$ cat config.mk
export PLATFORM = asap7
export DESIGN_NAME = mem_arbiter
export DESIGN_NICKNAME = d
export VERILOG_FILES = /design/src/rtl/mem_arbiter.sv
export SDC_FILE = /design/constraint.sdc
export NUM_CORES = 1
export LEC_CHECK = 0
export BUFFER_PORTS_ARGS = -buffer_cell BUFx3_ASAP7_75t_R
export CAP_MARGIN = 20
export CORE_MARGIN = 1
export CORE_UTILIZATION = 42
export CORNER = WC
export CTS_BUF_LIST = BUFx4_ASAP7_75t_R BUFx8_ASAP7_75t_R
export DETAILED_ROUTE_END_ITERATION = 7
export PLACE_DENSITY = 0.8
export RECOVER_POWER = 25
export REMOVE_ABC_BUFFERS = 1
export SYNTH_ARGS = -nofsm -noshare
export SYNTH_HDL_FRONTEND = slang
export SYNTH_SLANG_ARGS = --single-unit
$ cat constraint.sdc
# times in ps, capacitances in fF
create_clock -name clk -period 430 [get_ports clk]
set_clock_uncertainty 10 [all_clocks]
set_input_delay 43 -clock clk [delete_from_list [all_inputs] [get_ports clk]]
set_output_delay 43 -clock clk [all_outputs]
set_load 2 [all_outputs]
$ cat src/rtl/mem_arbiter.sv
// mem_arbiter
// -----------
// Round-robin arbiter and line-burst sequencer that sits between the I-cache
// refill path, the D-cache, and a single external memory port. One requester
// owns the port for a fixed LINE_BEATS-beat burst. Read beats are routed to
// the owner, and write beats are pulled from the D-cache by beat index.
//
// Parameters
//   ADDR        byte-address width
//   DATA        beat data width
//   LINE_BEATS  beats per cache line (power of two, >= 2)
//
// Ports
//   clk, reset_                 clock, asynchronous active-low reset
//   ic_req/ic_addr              I-cache line read request (held until ic_done)
//   ic_rvalid/ic_rdata/ic_done  I-cache read beats and end-of-burst pulse
//   dc_req/dc_we/dc_addr        D-cache line request (fill or write-back)
//   dc_wdata/dc_wbeat           write data for the beat index presented
//   dc_rvalid/dc_rdata/dc_done  D-cache read beats and end-of-burst pulse
//   mem_req/mem_we/mem_addr     burst request, direction, line-aligned base
//   mem_wdata                   write beat data
//   mem_ack/mem_rdata           beat accepted / read beat valid, read data
module mem_arbiter #(
    parameter int ADDR       = 32,
    parameter int DATA       = 32,
    parameter int LINE_BEATS = 4
) (
    input  logic                          clk,
    input  logic                          reset_,
    input  logic                          ic_req,
    input  logic [ADDR-1:0]               ic_addr,
    output logic                          ic_rvalid,
    output logic [DATA-1:0]               ic_rdata,
    output logic                          ic_done,
    input  logic                          dc_req,
    input  logic                          dc_we,
    input  logic [ADDR-1:0]               dc_addr,
    input  logic [DATA-1:0]               dc_wdata,
    output logic [$clog2(LINE_BEATS)-1:0] dc_wbeat,
    output logic                          dc_rvalid,
    output logic [DATA-1:0]               dc_rdata,
    output logic                          dc_done,
    output logic                          mem_req,
    output logic                          mem_we,
    output logic [ADDR-1:0]               mem_addr,
    output logic [DATA-1:0]               mem_wdata,
    input  logic                          mem_ack,
    input  logic [DATA-1:0]               mem_rdata
);

    localparam int BEAT_W = $clog2(LINE_BEATS);
    // Byte offset bits within one line; cleared to form the burst base address.
    localparam logic [ADDR-1:0] OFFSET_MASK = ADDR'((LINE_BEATS * DATA / 8) - 1);

    typedef enum logic {
        IDLE  = 1'b0,
        BURST = 1'b1
    } state_t;

    state_t              state_reg;
    logic                owner_dc_reg;   // 1 = D-cache owns the current burst
    logic                last_dc_reg;    // owner of the most recent grant
    logic [ADDR-1:0]     addr_reg;
    logic                we_reg;
    logic [BEAT_W-1:0]   beat_reg;
    logic                mem_req_reg;

    logic                in_burst;
    logic                grant_dc;
    logic                last_beat;
    logic                ack_ic;
    logic                ack_dc;

    assign in_burst  = (state_reg == BURST);
    assign last_beat = (beat_reg == BEAT_W'(LINE_BEATS - 1));

    // On a tie the requester that did not win last time takes the port.
    assign grant_dc  = dc_req & (~ic_req | ~last_dc_reg);

    always_ff @(posedge clk or negedge reset_) begin
        if (!reset_) begin
            state_reg    <= IDLE;
            owner_dc_reg <= 1'b0;
            last_dc_reg  <= 1'b1;
            addr_reg     <= '0;
            we_reg       <= 1'b0;
            beat_reg     <= '0;
            mem_req_reg  <= 1'b0;
        end else if (state_reg == IDLE) begin
            if (ic_req | dc_req) begin
                state_reg    <= BURST;
                mem_req_reg  <= 1'b1;
                owner_dc_reg <= grant_dc;
                last_dc_reg  <= grant_dc;
                addr_reg     <= (grant_dc ? dc_addr : ic_addr) & ~OFFSET_MASK;
                we_reg       <= grant_dc & dc_we;
                beat_reg     <= '0;
            end
        end else if (mem_ack) begin
            if (last_beat) begin
                // Clear the port fields so an idle port presents all zeros.
                state_reg   <= IDLE;
                mem_req_reg <= 1'b0;
                addr_reg    <= '0;
                we_reg      <= 1'b0;
                beat_reg    <= '0;
            end else begin
                beat_reg <= beat_reg + BEAT_W'(1);
            end
        end
    end

    // Beat strobes are combinational from mem_ack; acks seen in IDLE are dropped.
    assign ack_ic    = mem_ack & in_burst & ~owner_dc_reg;
    assign ack_dc    = mem_ack & in_burst & owner_dc_reg;

    assign ic_rvalid = ack_ic;
    assign ic_rdata  = ack_ic ? mem_rdata : '0;
    assign ic_done   = ack_ic & last_beat;

    assign dc_rvalid = ack_dc & ~we_reg;
    assign dc_rdata  = (ack_dc & ~we_reg) ? mem_rdata : '0;
    assign dc_done   = ack_dc & last_beat;

    assign dc_wbeat  = (in_burst & owner_dc_reg) ? beat_reg : '0;
    assign mem_wdata = (in_burst & owner_dc_reg & we_reg) ? dc_wdata : '0;

    assign mem_req   = mem_req_reg;
    assign mem_we    = we_reg;
    assign mem_addr  = addr_reg;

endmodule

==> results of run 1 <==
worst paths after layout:
| kind | endpoint | slack [ps] |
|---|---|---|
| worst max-delay path | dc_rdata[27] | -11 |
| worst min-delay path | last_dc_reg | 4 |
| worst max register to register | mem_addr[17] | 13 |
| worst min register to register | mem_req | 93 |
| max in group asynchronous | mem_addr[4] | 256 |
| min in group asynchronous | mem_addr[30] | 37 |
cells in the final DEF (no fill, tap or decap), types with 2 or more instances in the layout:
cell,instances
BUFx3,210
AND2x2,92
BUFx6f,60
DFFASRHQNx1,35
TIEHIx1,35
AND2x4,32
INVx1,31
AND3x1,30
OA211x2,28
AO221x1,28
BUFx2,19
BUFx4,7
OR2x2,4
NOR2x1,4
TIELOx1,4
AOI21x1,3
BUFx12f,3
INVx2,2
OA21x2,2
OAI21x1,2
AO22x1,2
AO32x1,2
BUFx8,2
area by class of cell:
cell class / count / area (um^2)
clock buffer: 8 / 0.962
tap: 72 / 2.10
multi-input combinational: 236 / 25.7
fill: 466 / 22.3
timing repair buffer: 294 / 29.5
inverter: 34 / 1.56
sequential: 35 / 13.3
tie: 39 / 1.71
routing by layer:
| layer | routed length, um | global-route usage [%] | vias to the layer above |
|---|---|---|---|
| M5 | 92 | 4.49 | 0 |
| M2 | 545 | 26.2 | 2338 |
| M1 | - | - | 1715 |
| M4 | 240 | 7.98 | 108 |
| M6 | 0 | 0 | 0 |
| M3 | 721 | 23.2 | 449 |
| M7 | 0 | 0 | - |
critical path, cell delays in order, from the launching register on:
cell	delay, ps
DFFASRHQNx1	117
INVx4	21
AND4x2	70
BUFx12f	39
AND2x2	35
BUFx6f	25
power by group:
part / switching (mW) / internal (mW) / leakage [nW]
Combinational: 0.160 / 0.203 / 1290
Sequential: 0.0135 / 0.110 / 76.3
Clock: 0.0236 / 0.0318 / 16.5
kinds of logic after synthesis:
family                 synth area share (%)
AND/OR/NAND/NOR                        34.5
buffers and inverters                  12.2
AO/OA/AOI/OAI                          21.2
flip-flops                             31.5
other                                 0.208
XOR/XNOR                              0.380
cells in the mapped netlist:
library cell and count:
AND2x2 124, AND3x1 31, AND4x2 1, AO21x1 1, AO221x1 28, AO22x1 2, AO32x1 2, AOI21x1 3
BUFx12f 3, BUFx2 25, BUFx3 10, BUFx4f 1, DFFASRHQNx1 35, INVx1 32, INVx2 1, INVx4 1
NOR2x1 5, OA211x2 28, OA21x2 2, OA31x2 1, OAI21x1 2, OR2x2 4, OR3x1 1, TIEHIx1 1
TIELOx1 1, XOR2x2 1
what timing repair did:
action / CTS / global route
endpoints found under the setup margin: 100 / 122
hold buffers: 5 / 0
pin swaps: 14 / 20
gates cloned: 6 / 2
endpoints found under the hold margin: 37 / 0
setup buffers: 8 / 4
resized for setup: 73 / 60
metrics by stage:
step | hold slack [ps] | setup slack [ps] | instances | util, %
after detailed placement | 66.0 | 21.0 | 685 | 67.7
after global placement | 66.5 | 22.8 | 685 | 67.7
after CTS | 2.69 | -14.3 | 712 | 73.8
final | 4.47 | -11.1 | 718 | 77.0
after global routing | 2.75 | -20.7 | 718 | 77.0
after floorplan | -9.84 | -226 | 344 | -
==> run_results.csv, run 1 <==
group,metric,value,unit
run_status,status,"complete, but fails checks",
run_status,failed_checks,"negative setup slack",
global_routing,track_usage,12.5,%
timing,fin_crit_sh,103,%
timing,worst_pin_slew,211,ps
global_routing,grt_overflow,0,
synthesis,syn_area,42.2,um^2
synthesis,avgSynthCellArea,0.122,um^2
placed_design,place_area,65.8,um^2
global_routing,grt_max_degree,33,
detailed_routing,antenna_left,0,
layout,drive_above_1_share,72.4,%
floorplan,design.core.area,97.1,um^2
timing,setup_violations,82,
critical_path,critPathArrivalTime,388,ps
timing,min_period,441,ps
layout,fin_area,74.8,um^2
worst_hold_path,hp-class,"in -> reg",
timing,timing.setup.tns,-560,ps
placed_design,gp_congestion,0.588,
timing,fmax,2270,MHz
detailed_routing,drt_iter0_drc,92,
layout,n_antenna_cell,0,
floorplan,num_io_pins,270,
critical_path,end_kind,"output pin",
synthesis,synth_top_area_cell,"DFFASRHQNx1",
layout,syn2layout_area_growth,77.4,%
floorplan,core.rowCount,36,
synthesis,ys_seq_area_share,31.5,%
critical_path,worst_r2r_startpoint,"in_burst",
detailed_routing,finalWirelength,1.60,mm
cts,htreeDepth,2,
worst_hold_path,min-delay-start,"ic_req",
floorplan,die_x,12.0,um
cts,ctsLongestPathBuffers,2,
cts,numCtsBuffers,5,
cts,cts_tree,"done",
detailed_routing,drtPass1Iterations,4,
synthesis,synth_seq_cells,35,
layout,final_net_count,779,
timing,finalWorstSetupSlack,-11.1,ps
synthesis,ys_warn_count,1,
cts,cts-root-buf,"BUFx4",
pwr,vdd_ir_drop_max,3220,uV
cts,clkSlewWorstSetupHoldPaths,31,ps
critical_path,reg2regPathDepth,6,
cts,cts_sinks,35,
synthesis,synthDistinctLibCells,26,
timing,slew_headroom,33.9,%
job,maxCapViolations,0,
worst_hold_path,holdPathStages,3,
floorplan,die_area,144,um^2
timing,rsz0062_at_grt,"yes",
synthesis,syn_inst,346,
detailed_routing,wl_per_cell,2.23,um
critical_path,cp-start-kind,"flip-flop",
critical_path,crit_type,"reg -> out",
pwr,p_leak,1380,nW
synthesis,synth_top_cell_area_share,31.5,%
detailed_routing,post_drt_via_cell_ratio,6.42,
cts,worstSkewPairLatency,78,ps
critical_path,critPathRequiredTime,377,ps
floorplan,die_h,12.0,um
synthesis,synthTopCellsByArea,"DFFASRHQNx1 (31%), AND2x2 (26%), AO221x1 (9.7%)",
timing,finalHoldViolCount,0,
global_routing,grt_pass1_wl,2.35,mm
pwr,power.density,7260,nW/um^2
pwr,fin_total_pwr,543,uW
global_routing,grt_pass1_vias,4393,
critical_path,critPathMaxFanout,17,
timing,slew_viol_final,0,
layout,largest_reg_flops,28,
floorplan,initial_utilization,43.4,%
critical_path,critPathLaunch,"in_burst",
detailed_routing,drc,0,
detailed_routing,vias,4610,
placed_design,io_buffers,257,
placed_design,post-dp-hpwl,1.18,mm
(Power assumes the default switching activity.)
==> inputs of run 2 (changes only) <==
SETUP_SLACK_MARGIN = 10.0   (was not set)
==> run 2 against run 1 <==
Net effect: die area is the same; worst setup slack got worse by 6.7 ps; worst hold slack improved by 0.55 ps; sequential share of layout area decreased by 1.2 points; critical path type unchanged; the flow still finishes with violations (negative setup slack); wire length up 18%; first-iteration DRC count fell by 5.4%; largest cell class unchanged; sequential power about the same; critical endpoint is now dc_rdata[26]; combinational power up 12%; non-clock buffer count is the same; highest routed layer unchanged; flip-flop and latch count unchanged; cell count did not move.
==> run_results.csv, run 2 (same netlist as run 1, synthesis figures left out) <==
group,metric,value,unit
cts,htreeDepth,2,
run_status,status,"complete, but fails checks",
layout,syn2layout_area_growth,90.2,%
floorplan,design.core.area,97.1,um^2
cts,cts-root-buf,"BUFx4",
layout,fin_area,80.2,um^2
layout,layout_commonest_cell,"BUFx3",
cts,ctsLongestPathBuffers,2,
critical_path,crit_type,"reg -> out",
timing,fmax,2230,MHz
critical_path,critPathArrivalTime,395,ps
detailed_routing,post_drt_via_cell_ratio,6.69,
timing,timing.hold.ws,5.02,ps
layout,largest_reg_flops,28,
pwr,p_leak,1590,nW
critical_path,crit_chain,"INVx4 -> AND4x2 -> BUFx12f -> AND2x2 -> BUFx6f",
pwr,power.density,7300,nW/um^2
timing,min_period,448,ps
detailed_routing,wl_per_cell,2.63,um
detailed_routing,vias,4803,
critical_path,critPathMaxFanout,17,
detailed_routing,finalWirelength,1.89,mm
cts,worstSkewPairLatency,78,ps
timing,slew_viol_final,0,
timing,worst_pin_slew,211,ps
placed_design,post-dp-hpwl,1.18,mm
detailed_routing,drt_iter0_drc,87,
detailed_routing,drtPass1Iterations,4,
placed_design,place_area,65.8,um^2
global_routing,grt_max_degree,33,
timing,slew_headroom,34.2,%
critical_path,worst_r2r_endpoint,"mem_addr[19]",
floorplan,initial_utilization,43.4,%
timing,rsz0062_at_grt,"yes",
global_routing,grt_pass1_vias,4482,
timing,fin_crit_sh,104,%
critical_path,crit_slowest_cell,"DFFASRHQNx1",
worst_hold_path,holdPathStages,3,
timing,setup_violations,96,
cts,cts_sinks,35,
placed_design,gp_congestion,0.588,
critical_path,reg2regPathDepth,6,
run_status,failed_checks,"negative setup slack",
floorplan,num_io_pins,270,
cts,clkSlewWorstSetupHoldPaths,31,ps
critical_path,cp-start-kind,"flip-flop",
critical_path,rrSetupSlack,20,ps
layout,final_net_count,779,
layout,layout_common_cells,"BUFx3 (166), BUFx6f (103), AND2x4 (75), AND2x2 (49)",
timing,finalHoldViolCount,0,
worst_hold_path,hold_end,"last_dc_reg",
global_routing,grt_pass1_wl,2.52,mm
floorplan,core.rowCount,36,
critical_path,cpPeakStageDelay,117,ps
worst_hold_path,hp-class,"in -> reg",
cts,numCtsBuffers,5,
cts,cts_tree,"done",
layout,drive_above_1_share,72.4,%
detailed_routing,antenna_left,0,
floorplan,die_area,144,um^2
critical_path,worst_r2r_startpoint,"in_burst",
pwr,fin_total_pwr,585,uW
global_routing,grt_overflow,0,
placed_design,io_buffers,257,
floorplan,die_h,12.0,um
global_routing,track_usage,13.5,%
timing,finalWorstSetupSlack,-17.8,ps
detailed_routing,drc,0,
job,maxCapViolations,0,
floorplan,die_x,12.0,um
layout,n_antenna_cell,0,
worst_hold_path,min-delay-start,"ic_req",
critical_path,critPathRequiredTime,377,ps
pwr,vdd_ir_drop_max,3530,uV
critical_path,end_kind,"output pin",
placed_design,post-place-ws,21.0,ps
==> run 2: worst max-delay path by stage <==
| stage | start | slack [ps] | to | cells after the start |
|---|---|---|---|---|
| global route | in_burst | -27 | mem_wdata[20] | 5 |
| global placement | in_burst | 23 | mem_addr[28] | 4 |
| floorplan | in_burst | -226 | mem_wdata[0] | 3 |
| CTS | in_burst | -14 | mem_wdata[20] | 5 |
| detailed placement | in_burst | 21 | mem_addr[22] | 4 |
| finish | in_burst | -18 | dc_rdata[26] | 5 |
==> run 2: power breakdown <==
part	internal [mW]	leakage, nW	total [mW]	switching (mW)
clock network	0.0318	16.5	0.0554	0.0236
logic	0.229	1490	0.406	0.175
registers	0.110	76.3	0.124	0.0140
total	0.371	1590	0.585	0.213
==> run 2: worst max-delay path, delay by kind of cell, from the launching register on <==
family | cells | cell delay [ps]
flops | 1 | 117
buf+inv | 3 | 87
simple gates | 2 | 108
==> run 2: area by class of cell <==
type / instances / area (um^2)
fillers: 377 / 16.9
repair buffers: 294 / 32.4
flip-flops and latches: 35 / 13.3
tie cells: 39 / 1.71
multi-input cells: 236 / 28.2
clock buffers: 8 / 0.962
well taps: 72 / 2.10
inverters: 34 / 1.56
==> run 2: repair_timing <==
item | in CTS | in global routing
cloned | 7 | 3
hold endpoints to repair | 37 | 0
hold buffers | 5 | 0
pin swaps | 14 | 34
setup buffers | 8 | 2
setup endpoints to repair | 100 | 128
gates resized for setup | 140 | 93
==> run 2: stage by stage <==
stage | std cells | utilization, % | setup TNS (ps)
floorplan | 344 | - | -24419
global placement | 685 | 67.7 | 0
detailed placement | 685 | 67.7 | 0
CTS | 713 | 77.9 | -688
global route | 718 | 82.6 | -1599
finish | 718 | 82.6 | -745
==> run 2: layer usage <==
layer | vias up | routed length, um | part of all wire, % | GRT usage [%]
M1 | 1715 | - | - | -
M2 | 2491 | 594 | 31 | 28.2
M3 | 483 | 890 | 47 | 25.8
M4 | 114 | 290 | 15 | 8.15
M5 | 0 | 115 | 6.1 | 4.63
M6 | 0 | 0 | 0 | 0
M7 | - | 0 | 0 | 0
